===== config.mk =====
export PLATFORM = ihp-sg13g2
export DESIGN_NAME = instr_fetch
export DESIGN_NICKNAME = d
export VERILOG_FILES = /design/src/rtl/instr_fetch.sv
export SDC_FILE = /design/constraint.sdc
export NUM_CORES = 1
export LEC_CHECK = 0
export BUFFER_PORTS_ARGS = -buffer_cell sg13g2_buf_2
export CORE_UTILIZATION = 30
export DETAILED_ROUTE_END_ITERATION = 7
export GPL_TIMING_DRIVEN = 0
export PLACE_DENSITY_LB_ADDON = 0.05
export SYNTH_ARGS = -nofsm -noshare
export SYNTH_HDL_FRONTEND = slang
export SYNTH_SLANG_ARGS = --single-unit

===== constraint.sdc =====
create_clock -name clk -period 10.1 [get_ports clk]
set_input_delay 0.505 -clock clk [delete_from_list [all_inputs] [get_ports clk]]
set_output_delay 0.505 -clock clk [all_outputs]
set_load 0.05 [all_outputs]

===== src/rtl/instr_fetch.sv =====
// Instruction fetch: PC generation, one-outstanding imem requests, 2-entry
// {pc, data} buffer with valid/ready output, and redirect flush handling.
module instr_fetch #(
  parameter int               WIDTH    = 32,
  parameter logic [WIDTH-1:0] RESET_PC = '0
) (
  input  logic             clk,
  input  logic             rst,
  output logic             imem_req,
  output logic [WIDTH-1:0] imem_addr,
  input  logic             imem_gnt,
  input  logic             imem_rvalid,
  input  logic [WIDTH-1:0] imem_rdata,
  input  logic             redirect_valid,
  input  logic [WIDTH-1:0] redirect_pc,
  output logic             instr_valid,
  input  logic             instr_ready,
  output logic [WIDTH-1:0] instr_data,
  output logic [WIDTH-1:0] instr_pc
);

  typedef enum logic [1:0] {IDLE, REQ, WAIT, DROP} state_t;

  state_t           state, state_nxt;
  logic [WIDTH-1:0] pc, req_pc;
  logic [WIDTH-1:0] fifo_pc   [2];
  logic [WIDTH-1:0] fifo_data [2];
  logic             wptr, rptr;
  logic [1:0]       count;
  logic             push, pop, space, granted;

  assign space   = (count < 2'd2);
  assign pop     = instr_valid && instr_ready;
  assign granted = (state == REQ) && imem_gnt;

  assign imem_req    = (state == REQ);
  assign imem_addr   = pc;
  assign instr_valid = (count != 2'd0);
  assign instr_data  = fifo_data[rptr];
  assign instr_pc    = fifo_pc[rptr];

  always_ff @(posedge clk or posedge rst) begin
    if (rst) state <= IDLE;
    else     state <= state_nxt;
  end

  // A redirect never pushes: any response arriving with it belongs to the old path.
  always_comb begin
    state_nxt = state;
    push      = 1'b0;
    case (state)
      IDLE: begin
        if (redirect_valid || space) state_nxt = REQ;
      end
      REQ: begin
        if (imem_gnt) state_nxt = redirect_valid ? DROP : WAIT;
      end
      WAIT: begin
        if (redirect_valid) begin
          state_nxt = imem_rvalid ? REQ : DROP;
        end else if (imem_rvalid) begin
          push      = 1'b1;
          state_nxt = (count == 2'd0 || (count == 2'd1 && pop)) ? REQ : IDLE;
        end
      end
      DROP: begin
        if (imem_rvalid) state_nxt = REQ;
      end
      default: state_nxt = IDLE;
    endcase
  end

  always_ff @(posedge clk or posedge rst) begin
    if (rst) begin
      pc     <= RESET_PC;
      req_pc <= '0;
    end else begin
      if (redirect_valid) pc <= redirect_pc & ~(WIDTH'(3));
      else if (granted)   pc <= pc + WIDTH'(4);
      if (granted) req_pc <= pc;
    end
  end

  // Buffer control; a pop coinciding with a redirect is discarded by the flush.
  always_ff @(posedge clk or posedge rst) begin
    if (rst) begin
      count <= 2'd0;
      wptr  <= 1'b0;
      rptr  <= 1'b0;
    end else if (redirect_valid) begin
      count <= 2'd0;
      wptr  <= 1'b0;
      rptr  <= 1'b0;
    end else begin
      if (push) wptr <= ~wptr;
      if (pop)  rptr <= ~rptr;
      count <= count + {1'b0, push} - {1'b0, pop};
    end
  end

  always_ff @(posedge clk or posedge rst) begin
    if (rst) begin
      for (int i = 0; i < 2; i++) begin
        fifo_pc[i]   <= '0;
        fifo_data[i] <= '0;
      end
    end else if (push) begin
      fifo_pc[wptr]   <= req_pc;
      fifo_data[wptr] <= imem_rdata;
    end
  end

endmodule


---- Word-level counts from Yosys, hierarchy flattened ----
Cells that the tools add are included.
Widths: inputs -> output; s select.
word-level totals
  bits in registers ....................... 198
  latch bits .............................. 0
  memory bits (writable) .................. 0
  bits in read-only memories .............. 0
  bits of input ports ..................... 70
  output and inout bits ................... 98
  word-level logic and storage cells ...... 71
  memories kept ........................... 0
cells by class
  $add $sub $neg .......................... 3
  $mul .................................... 0
  divide/modulo/power cells ............... 0
  $lt $le $gt $ge ......................... 4
  equal/unequal tests ..................... 8
  shift-type cells ........................ 0
  multiplexer cells ....................... 29
  bitwise gates (word level) .............. 4
  reductions and logical operators ........ 13
operator list
  kind                   count
  $mux 32                9
  $bwmux 64              2
  $add 32x3->32 const B  1
  $demux 32 s1           1
  $mux 2                 7
  $mux 1                 9
  $pmux 2 s4             1
  $reduce_bool 2->1      4
  $eq 2x1->1 const B     2
  $eq 2x2->1 const B     2
  $ge 2x2->1 const B     2
  $logic_and 1x1->1      4
  $logic_not 2->1        2
  $ne 2x2->1 const B     2
  $not 1->2              2
  $reduce_and 4->1       1
  $ne 3x3->1 const B     1
  $add 2x1->2            1
  $logic_or 1x1->1       2
  $lt 2x1->1 const B     1
  $lt 2x2->1 const B     1
  $ne 2x1->1 const B     1
  $not 1->1              2
  $sub 2x1->2            1

---- Longest topological paths before layout ----
Gate-level depths: netlist (run 1).
  depth after elaboration ................. 8
  mapped depth ............................ 7
  depth with buffers taken out ............ 5

---- Least setup slack after synthesis (run 1) ----
OpenSTA, ideal clock, no wires.
  path kind ............................... input to register
  start ................................... input port imem_gnt
  end ..................................... register pc[13], in the netlist imem_addr[13]
  setup time .............................. 0.128 ns
  arrival ................................. 1.402 ns
  required time ........................... 9.972 ns
  slack ................................... 8.569 ns
  cell stages on the path ................. 7
  path buffers ............................ 2
  path through ............................ nand3b_1 -> buf_1 -> nor4_2 -> buf_8 -> nand3_1 -> xor2_1 -> o21ai_1
between the ends
  word-level cells in the longest chain between the ends .. 2
RTL lines
  item                         line  RTL
  start, declared              11    input logic imem_gnt,
  $logic_and 1x1->1            34    assign granted = (state == REQ) && imem_gnt;
  $reduce_bool 2->1 (no line)  n/a
  end signal, assigned         78    if (redirect_valid) pc <= redirect_pc & ~(WIDTH'(3));
  end signal, assigned         79    else if (granted) pc <= pc + WIDTH'(4);
  end, declared                25    logic [WIDTH-1:0] pc, req_pc;
Every way passes these cells.
A chain may end at the register's enable or synchronous reset.

---- Worst setup path after layout (run 1) ----
  start ................................... register rptr
  end ..................................... output port instr_pc[5]
between the ends
  word-level cells in the longest chain between the ends .. 4
RTL lines
  item                                        line  RTL
  start, declared                             28    logic wptr, rptr;
  start signal, assigned                      96    if (pop) rptr <= ~rptr;
  $not 1->2 (not written as such)             40    assign instr_pc = fifo_pc[rptr];
  $mux 32 (not written as such) (3 in a row)  40
  end, declared                               19    output logic [WIDTH-1:0] instr_pc
Every way passes these cells. The select of a mux whose other input is x is not followed.

==> results of run 1 <==
==> cell type report <==
cell class,instances,area (um^2),share of cell area
Multi-Input combinational cell,387,5630,0.299
Buffer,46,388,0.0206
Clock inverter,2,10.9,0.000578
Clock buffer,49,1500,0.0799
Sequential cell,190,9310,0.494
Tie cell,4,29.0,0.00154
Timing Repair Buffer,225,1920,0.102
Inverter,6,32.7,0.00173
==> kinds of logic after synthesis <==
| logic type | count (synthesis) |
|---|---|
| AND/OR/NAND/NOR | 102 |
| XOR/XNOR | 33 |
| buffers and inverters | 52 |
| flip-flops | 190 |
| AO/OA/AOI/OAI | 39 |
| multiplexers | 213 |
| other | 1 |
==> critical path, stage by stage, from the launching register on <==
cell and delay [ns]:
dfrbpq_1 0.16, buf_1 0.12, buf_1 0.29, buf_1 0.20, buf_1 0.31, mux2_1 0.26, buf_2 0.15
==> power breakdown <==
part | total [mW] | internal (mW) | switching, mW
Clock | 0.710 | 0.471 | 0.238
Combinational | 0.463 | 0.185 | 0.278
Sequential | 1.29 | 1.22 | 0.0642
Total | 2.46 | 1.88 | 0.579
==> metal layers <==
| layer | routed length (um) | part of all wire |
|---|---|---|
| Metal5 | 0 | 0 |
| Metal2 | 18100 | 0.52 |
| Metal3 | 16200 | 0.47 |
| Metal4 | 337 | 0.0097 |
==> worst paths after layout <==
check / start / endpoint / slack, ns / cells past startpoint
setup / recovery: rptr / instr_pc[5] / 7.72 / 6
hold / removal: redirect_pc[9] / imem_addr[9] / 0.30 / 3
setup reg to reg: imem_addr[3] / imem_addr[13] / 8.27 / 8
hold reg to reg: req_pc[4] / req_pc[4] / 0.30 / 2
max in group asynchronous: rst / req_pc[24] / 8.79 / 6
min in group asynchronous: rst / wptr / 0.55 / 3
==> through the flow <==
stage | setup slack, ns | cell area, um^2 | hold slack (ns) | utilization
global placement | 4.84 | 16800 | 0.292 | 0.335
global route | 7.46 | 18800 | 0.268 | 0.374
finish | 7.72 | 18800 | 0.297 | 0.374
floorplan | 6.16 | 15400 | 0.273 | -
detailed placement | 7.91 | 17300 | 0.300 | 0.344
CTS | 7.57 | 18800 | 0.271 | 0.374
==> registers in the layout, indices dropped and copies added, names as in the netlist <==
signal     cells
state          2
fifo_pc       60
imem_addr     30
count          2
fifo_data     64
rptr           1
wptr           1
req_pc        30
==> synth_stat cells <==
cell type and count:
mux2_1 212, dfrbpq_1 190, and3_1 4, a21oi_1 2, nor2b_1 3, xor2_1 20
nand3b_1 2, buf_4 3, buf_1 41, nand3_1 13, or2_1 1, nand2b_1 2
and2_1 7, xnor2_1 13, nor2_1 4, o21ai_1 36, nor4_1 4, nor3_1 6
and4_1 5, tielo 1, a21o_1 1, nand2_1 41, nand4_1 9, mux2_2 1
buf_8 2, nor4_2 1, inv_1 6
==> metrics.csv, run 1 <==
stage,metric,value,unit
floorplan,Core Footprint,50300,um^2
clock_tree,number of H-tree levels,5,
grt,GRT Metal4 Usage,0.000569,
grt,GRT Util Overall,0.0671,
route,WL per Instance,38.1,um
grt,Congestion Overflow GR,0,
sta,Final Critical Period,2.38,ns
power_and_ir_drop,Total Power,2.46,mW
clock_tree,post_cts resized,0,
setup_path,Critical Path RT,9.60,ns
floorplan,n_taps,0,
logic_synthesis,largest family of logic cells by synthesized area,multiplexers,
clock_tree,clk root buf,buf_8,
sta,Post-Route Setup TNS,0,ns
route,iteration-0 DRC count of the detailed router,174,
sta,Worst Skew,0.00446,ns
flow_run,max cap viols,0,
setup_path,CP max FO,8,
route,vias per cell,6.26,
floorplan,# IOs,168,
route,detailed-route DRC error count,0,
hold_path,worst min path class,in2reg,
grt,Metal2 Resource Use GR,0.158,
final_layout,most frequent cells in the layout,"mux2_1 (212), dfrbpq_1 (190), buf_2 (160)",
floorplan,Initial Util,0.305,
setup_path,CP startpoint kind,flop,
sta,worst-margin pin slew,0.523,ns
route,via count,5689,
logic_synthesis,area share of the largest cell type after synthesis,0.606,
route,total wire length,34600,um
setup_path,CP Capture Type,output pin,
run_status,failing checks,max-fanout violations,
floorplan,Die Span X,261,um
logic_synthesis,mux cell area share after synthesis,0.252,
sta,Final Hold Fails,0,
final_layout,share of cells above drive strength 1,0.238,
route,Post-DRT Antenna Nets,0,
placed_design,gpl congestion,0.534,
logic_synthesis,"Avg Cell Area, Syn",24.4,um^2
grt,pin count of the biggest net entering global routing,17,
grt,initial antenna violation count,0,
placed_design,placed cells,857,
clock_tree,hold buffer count at cts,0,
setup_path,data arrival time of the critical path,1.88,ns
floorplan,DIE AREA,68300,um^2
floorplan,die span in y,261,um
grt,Metal3 Use GR,0.114,
logic_synthesis,Post-Syn Instances,630,
power_and_ir_drop,Peak VDD IR,2230,uV
power_and_ir_drop,Leak Pwr,2090,nW
logic_synthesis,post-synthesis compound-gate area fraction,0.0233,
final_layout,antenna fix cells,0,
final_layout,"most common cell after layout, fill and taps aside",mux2_1,
route,DRT Pass-1 Iters,4,
power_and_ir_drop,pwr/cell area,131,nW/um^2
sta,RSZ-0062 raised after global routing,false,
logic_synthesis,"top cells by area, synth","dfrbpq_1 (61%), mux2_1 (25%), o21ai_1 (2.1%)",
logic_synthesis,"Seq/Total Area, Yosys",0.606,
sta,fmax,420,MHz
sta,Setup-failing EPs final,0,
grt,most used routing layer in global routing,Metal2,
clock_tree,Worst-Skew Late Latency,0.37,ns
grt,vias in the first global route,6472,
sta,Rel. slew slack,0.792,
clock_tree,clk sinks,190,
run_status,status,finished with violations,
sta,Tcrit/Tclk final,0.236,
sta,max-fanout violation count,1,
clock_tree,TritonCTS clock tree,done,
logic_synthesis,Netlist cell types,27,
logic_synthesis,Seq cells post-synth,190,
placed_design,Port Buf Inserts,160,
final_layout,Final #Nets,979,
floorplan,Cell Rows,59,
final_layout,Synth-to-Final Area Change,22.5,%
sta,Final Max Slew Viols,0,
logic_synthesis,Post-Syn Area,15400,um^2
grt,first-pass GRT wire length,51200,um
logic_synthesis,dominant cell type by area after synthesis,dfrbpq_1,
clock_tree,Clock transition at path regs,0.03,ns
final_layout,# fillers,3107,
setup_path,Setup Crit Path Kind,reg2out,
clock_tree,CTS Buf Count,49,
placed_design,dpl hpwl,26800,um
clock_tree,post-CTS setup buffer count,0,
logic_synthesis,Simple-Gate Fraction of Synth Area,0.0604,
final_layout,fin cells,909,
clock_tree,CTS max path bufs,3,
logic_synthesis,post-synthesis xor/xnor area fraction,0.0312,
logic_synthesis,Synth warnings,1,
No activity file was read; power rests on OpenSTA's default activity.
==> inputs of run 2 (changes only) <==
==> constraint.sdc (replaced) <==
create_clock -name clk -period 2.1 [get_ports clk]
set_input_delay 0.105 -clock clk [delete_from_list [all_inputs] [get_ports clk]]
set_output_delay 0.105 -clock clk [all_outputs]
set_load 0.05 [all_outputs]
==> run 2 against run 1 <==
The flow still finishes with violations (max-fanout violations); first-iteration DRC count up 1.7%; highest routed layer unchanged; utilization up 2.1 points; clock-buffer cell count unchanged; wire length up 2.2%.
==> metrics.csv, run 2 (synthesis gave the netlist of run 1 again) <==
stage,metric,value,unit
setup_path,Critical path origin,rptr,
placed_design,gpl congestion,0.530,
sta,Worst Skew,0.00409,ns
hold_path,Min-Delay Startpoint,redirect_valid,
setup_path,CP max-delay cell,buf_1,
floorplan,Cell Rows,59,
sta,worst-margin pin slew,0.523,ns
setup_path,CP bufs+invs,5,
sta,Setup-failing EPs final,0,
placed_design,Port Buf Inserts,160,
power_and_ir_drop,Peak VDD IR,5270,uV
final_layout,antenna fix cells,0,
route,DRT Pass-1 Iters,4,
clock_tree,Worst-Skew Late Latency,0.37,ns
setup_path,Setup Crit Path Kind,reg2out,
power_and_ir_drop,Leak Pwr,2050,nW
grt,pin count of the biggest net entering global routing,17,
placed_design,dpl hpwl,27000,um
route,via count,5841,
grt,vias in the first global route,6652,
setup_path,Setup crit end,instr_pc[5],
floorplan,die span in y,261,um
route,detailed-route DRC error count,0,
floorplan,# IOs,168,
final_layout,fin cells,973,
sta,final worst slack,0.242,ns
power_and_ir_drop,Total Power,11.9,mW
grt,GRT Util Overall,0.0688,
floorplan,n_taps,0,
setup_path,critical path cell sequence,buf_1 -> buf_2 -> buf_1 -> buf_1 -> mux2_1 -> buf_2,
clock_tree,CTS Buf Count,49,
sta,Tcrit/Tclk final,0.885,
clock_tree,Clock transition at path regs,0.03,ns
route,WL per Instance,36.4,um
setup_path,CP max FO,8,
final_layout,Reg with most FFs,fifo_data,
sta,Rel. slew slack,0.792,
final_layout,"most common cell after layout, fill and taps aside",mux2_1,
run_status,failing checks,max-fanout violations,
placed_design,worst slack at placement,0.253,ns
floorplan,Core Footprint,50300,um^2
sta,Post-Route Setup TNS,0,ns
sta,Final Max Slew Viols,0,
clock_tree,clk sinks,190,
sta,max-fanout violation count,1,
flow_run,max cap viols,0,
final_layout,Final Util,0.395,
setup_path,CP dominant cell by count,buf_1,
run_status,status,finished with violations,
setup_path,data arrival time of the critical path,1.75,ns
sta,fmax,538,MHz
final_layout,largest registers,"fifo_data (64), fifo_pc (60)",
setup_path,critical path depth,6,
floorplan,DIE AREA,68300,um^2
clock_tree,CTS max path bufs,3,
final_layout,most frequent cells in the layout,"mux2_1 (212), dfrbpq_1 (190), buf_2 (161)",
final_layout,max reg flops,64,
setup_path,"CP delay by family, top",buffers and inverters,
setup_path,CP startpoint kind,flop,
setup_path,r2r startpoint,imem_addr[3],
setup_path,R2R depth,8,
grt,first-pass GRT wire length,52800,um
power_and_ir_drop,pwr/cell area,599,nW/um^2
placed_design,placed inst area,17300,um^2
clock_tree,clk root buf,buf_8,
final_layout,area occupied by multi-input gates,5630,um^2
route,iteration-0 DRC count of the detailed router,177,
clock_tree,TritonCTS clock tree,done,
final_layout,final instance area,19900,um^2
grt,Congestion Overflow GR,0,
route,Post-DRT Antenna Nets,0,
final_layout,# fillers,3045,
final_layout,share of cells above drive strength 1,0.224,
setup_path,Critical Path RT,2.00,ns
sta,worst-case hold slack,0.0528,ns
final_layout,register area,9310,um^2
final_layout,Final #Nets,1043,
sta,RSZ-0062 raised after global routing,false,
clock_tree,post-CTS setup buffer count,0,
setup_path,CP Capture Type,output pin,
sta,Final Hold Fails,0,
setup_path,r2r setup slk,0.29,ns
setup_path,crit-path max cell delay,0.29,ns
clock_tree,number of H-tree levels,5,
route,vias per cell,6.00,
final_layout,Synth-to-Final Area Change,29.3,%
floorplan,Die Span X,261,um
sta,Final Critical Period,1.86,ns
setup_path,r2r endpoint,imem_addr[13],
hold_path,worst min path class,in2reg,
route,total wire length,35400,um
placed_design,placed cells,857,
grt,initial antenna violation count,0,
floorplan,Initial Util,0.305,
==> run 2: cell count changes in the layout (fill, tap and decap cells not counted) <==
cell / before / now
dlygate4sd3_1: 0 / 64
inv_1: 8 / 7
buf_1: 106 / 105
inv_2: 0 / 1
buf_2: 160 / 161
==> run 2: worst min path at each step <==
stage | end | slack (ns) | depth (start not counted)
after floorplan | state[1] | 0.18 | 1
after global placement | state[1] | 0.27 | 2
after detailed placement | state[1] | 0.27 | 2
after CTS | imem_addr[29] | 0.03 | 4
after global routing | imem_addr[29] | 0.06 | 4
final | imem_addr[29] | 0.05 | 4
==> run 2: what timing repair did <==
item	in CTS	in global routing
gates resized for setup	1	0
hold buffers	64	0
endpoints found under the hold margin	97	0
setup endpoints to repair	8	0
==> run 2: routing by layer <==
| layer | global-route usage | wire [um] | vias to the layer above |
|---|---|---|---|
| Metal3 | 0.112 | 16100 | 42 |
| Metal2 | 0.167 | 18900 | 2738 |
| Metal4 | 0.00139 | 320 | 0 |
| Metal5 | 0 | 0 | - |
| Metal1 | - | - | 3061 |
==> run 2: area by class of cell <==
cell class,count,share of cell area
buffer,46,0.0195
clock buffer,49,0.0757
clock inverter,2,0.000548
inverter,6,0.00173
multi-input combinational,387,0.283
sequential,190,0.468
tie,4,0.00146
timing repair buffer,289,0.149
==> run 2: power breakdown <==
part | internal [mW] | switching [mW] | total (mW)
combinational | 0.954 | 1.34 | 2.30
clock | 2.26 | 1.15 | 3.41
sequential | 5.88 | 0.310 | 6.19
total | 9.10 | 2.80 | 11.9
==> run 2: worst register-to-register path, stage delays in order, from the launching register on <==
cell and delay [ns]:
dfrbpq_1 0.20, buf_8 0.09, nand3_1 0.14, nor4_2 0.45
buf_8 0.19, buf_1 0.21, nand3_1 0.16, xor2_1 0.12
o21ai_1 0.10
==> inputs of run 3 (changes only) <==
--- a/config.mk
+++ b/config.mk
@@ -8,7 +8,6 @@
 export BUFFER_PORTS_ARGS = -buffer_cell sg13g2_buf_2
 export CORE_UTILIZATION = 30
 export DETAILED_ROUTE_END_ITERATION = 7
-export GPL_TIMING_DRIVEN = 0
 export PLACE_DENSITY_LB_ADDON = 0.05
 export SYNTH_ARGS = -nofsm -noshare
 export SYNTH_HDL_FRONTEND = slang
==> run 3 against run 2 <==
The flow still finishes with violations (max-fanout violations); hold slack better by 0.0025 ns; critical endpoint is now fifo_pc[29]; first-iteration DRC count rose by 6.8%; clock power about the same; critical path type is now reg2reg; sequential power is essentially flat; final cell count fell by 2.6%; via count is 1.2% lower; die area unchanged; critical path depth shrank 1; utilization down 0.32 points; non-clock buffer count is 25 lower.
==> metrics.csv, run 3 (synthesis gave the netlist of run 1 again) <==
stage,metric,value,unit
route,total wire length,32300,um
setup_path,crit-path max cell delay,0.45,ns
setup_path,CP max-delay cell,nor3_1,
power_and_ir_drop,clock network power share,0.286,
floorplan,Core Footprint,50300,um^2
placed_design,Port Buf Inserts,161,
route,via count,5769,
clock_tree,post-CTS setup buffer count,0,
power_and_ir_drop,Peak VDD IR,6130,uV
grt,vias in the first global route,6464,
final_layout,area occupied by multi-input gates,5630,um^2
power_and_ir_drop,part of the power in registers,0.523,
setup_path,Setup Crit Path Kind,reg2reg,
sta,Tcrit/Tclk final,0.799,
power_and_ir_drop,pwr/cell area,601,nW/um^2
grt,first-pass GRT wire length,48500,um
setup_path,r2r startpoint,state[1],
run_status,status,finished with violations,
route,WL per Instance,34.1,um
power_and_ir_drop,sw frac,0.233,
grt,Congestion Overflow GR,0,
sta,Final Max Slew Viols,0,
floorplan,DIE AREA,68300,um^2
setup_path,r2r endpoint,fifo_pc[29],
route,vias per cell,6.09,
setup_path,Critical Path RT,2.35,ns
placed_design,dpl hpwl,24300,um
grt,GRT Util Overall,0.0619,
flow_run,max cap viols,0,
power_and_ir_drop,sw power,2.76,mW
final_layout,Synth-to-Final Area Change,28.3,%
final_layout,max reg flops,64,
floorplan,die span in y,261,um
route,Post-DRT Antenna Nets,0,
power_and_ir_drop,cell internal pwr,9.09,mW
route,detailed-route DRC error count,0,
setup_path,r2r setup slk,0.42,ns
setup_path,CP Capture Type,flop,
floorplan,Initial Util,0.305,
final_layout,fin cells,948,
sta,Final Critical Period,1.68,ns
setup_path,CP startpoint kind,flop,
clock_tree,clk sinks,190,
final_layout,most frequent cells in the layout,"mux2_1 (212), dfrbpq_1 (190), buf_2 (172)",
setup_path,data arrival time of the critical path,1.93,ns
floorplan,Cell Rows,59,
final_layout,"most common cell after layout, fill and taps aside",mux2_1,
clock_tree,clk root buf,buf_8,
sta,fmax,596,MHz
final_layout,# fillers,3038,
sta,Setup-failing EPs final,0,
final_layout,share of cells above drive strength 1,0.241,
sta,Post-Route Setup TNS,0,ns
sta,RSZ-0062 raised after global routing,false,
final_layout,register area,9310,um^2
setup_path,Critical path origin,state[1],
sta,Worst Skew,0.00429,ns
grt,pin count of the biggest net entering global routing,17,
setup_path,CP bufs+invs,2,
clock_tree,CTS max path bufs,3,
setup_path,"CP delay by family, top",simple AND/OR/NAND/NOR gates,
final_layout,Reg with most FFs,fifo_data,
placed_design,gpl congestion,0.529,
power_and_ir_drop,Leak Pwr,2060,nW
floorplan,n_taps,0,
clock_tree,TritonCTS clock tree,done,
power_and_ir_drop,Combinational Power Share,0.191,
setup_path,R2R depth,5,
route,Metal3 WL post-DR,15600,um
route,Metal4 WL,203,um
floorplan,Die Span X,261,um
sta,worst-margin pin slew,0.464,ns
floorplan,# IOs,168,
sta,max-fanout violation count,1,
clock_tree,Clock transition at path regs,0.03,ns
route,iteration-0 DRC count of the detailed router,189,
clock_tree,Worst-Skew Late Latency,0.37,ns
clock_tree,number of H-tree levels,5,
run_status,failing checks,max-fanout violations,
final_layout,Final #Nets,1018,
route,DRT Pass-1 Iters,4,
hold_path,worst min path class,in2async,
grt,initial antenna violation count,0,
sta,Rel. slew slack,0.815,
clock_tree,CTS Buf Count,49,
final_layout,largest registers,"fifo_data (64), fifo_pc (60)",
route,Metal2 Wirelength,16400,um
sta,Final Hold Fails,0,
final_layout,antenna fix cells,0,
setup_path,CP dominant cell by count,buf_2,
setup_path,critical path cell sequence,nand3b_1 -> nor3_1 -> buf_2 -> buf_2 -> mux2_1,
placed_design,placed cells,833,
setup_path,CP max FO,6,
==> run 3: cell count changes in the layout (fill, tap and decap cells not counted) <==
cell and change:
buf_1 -35, buf_2 +11, buf_4 -2, buf_8 +1
==> run 3: power groups by stage <==
stage / logic (mW) / registers, mW / clock network, mW
floorplan: 1.54 / 6.23 / 0
global placement: 2.23 / 6.23 / 0
detailed placement: 2.23 / 6.25 / 0
CTS: 2.32 / 6.21 / 3.47
global route: 2.42 / 6.26 / 3.62
finish: 2.26 / 6.20 / 3.40
==> run 3: per-layer routing <==
layer,GRT usage,vias to the layer above,part of all wire
Metal1,-,3003,-
Metal2,0.143,2732,0.51
Metal3,0.107,32,0.48
Metal4,0.000884,2,0.0063
Metal5,0,-,0.00043
==> run 3: worst max-delay path by stage <==
stage	end	cells after the start
4_1_cts	fifo_pc[29]	5
3_3_place_gp	fifo_pc[59]	6
5_1_grt	fifo_pc[30]	5
2_1_floorplan	count[0]	1
6_report	fifo_pc[29]	5
3_5_place_dp	fifo_pc[28]	5
==> run 3: repair_timing <==
item | CTS | global route
resized for setup | 0 | 0
hold endpoints to repair | 97 | 0
hold buffers | 64 | 0
==> run 3: final cells by class <==
type,count,area share
Timing Repair Buffer,310,0.162
Inverter,6,0.00175
Sequential cell,190,0.472
Multi-Input combinational cell,387,0.286
Clock buffer,49,0.0763
Clock inverter,2,0.000552
Tie cell,4,0.00147
==> run 3: per-stage QoR <==
step	setup slack (ns)	power [mW]	utilization	cell area (um^2)	hold slack, ns
after floorplan	0.149	7.77	-	15400	0.179
after global placement	0.429	8.46	0.341	17200	0.269
after detailed placement	0.386	8.48	0.341	17200	0.274
after CTS	0.386	12.0	0.392	19700	0.0504
after global routing	0.221	12.3	0.392	19700	0.0582
final	0.422	11.9	0.392	19700	0.0554
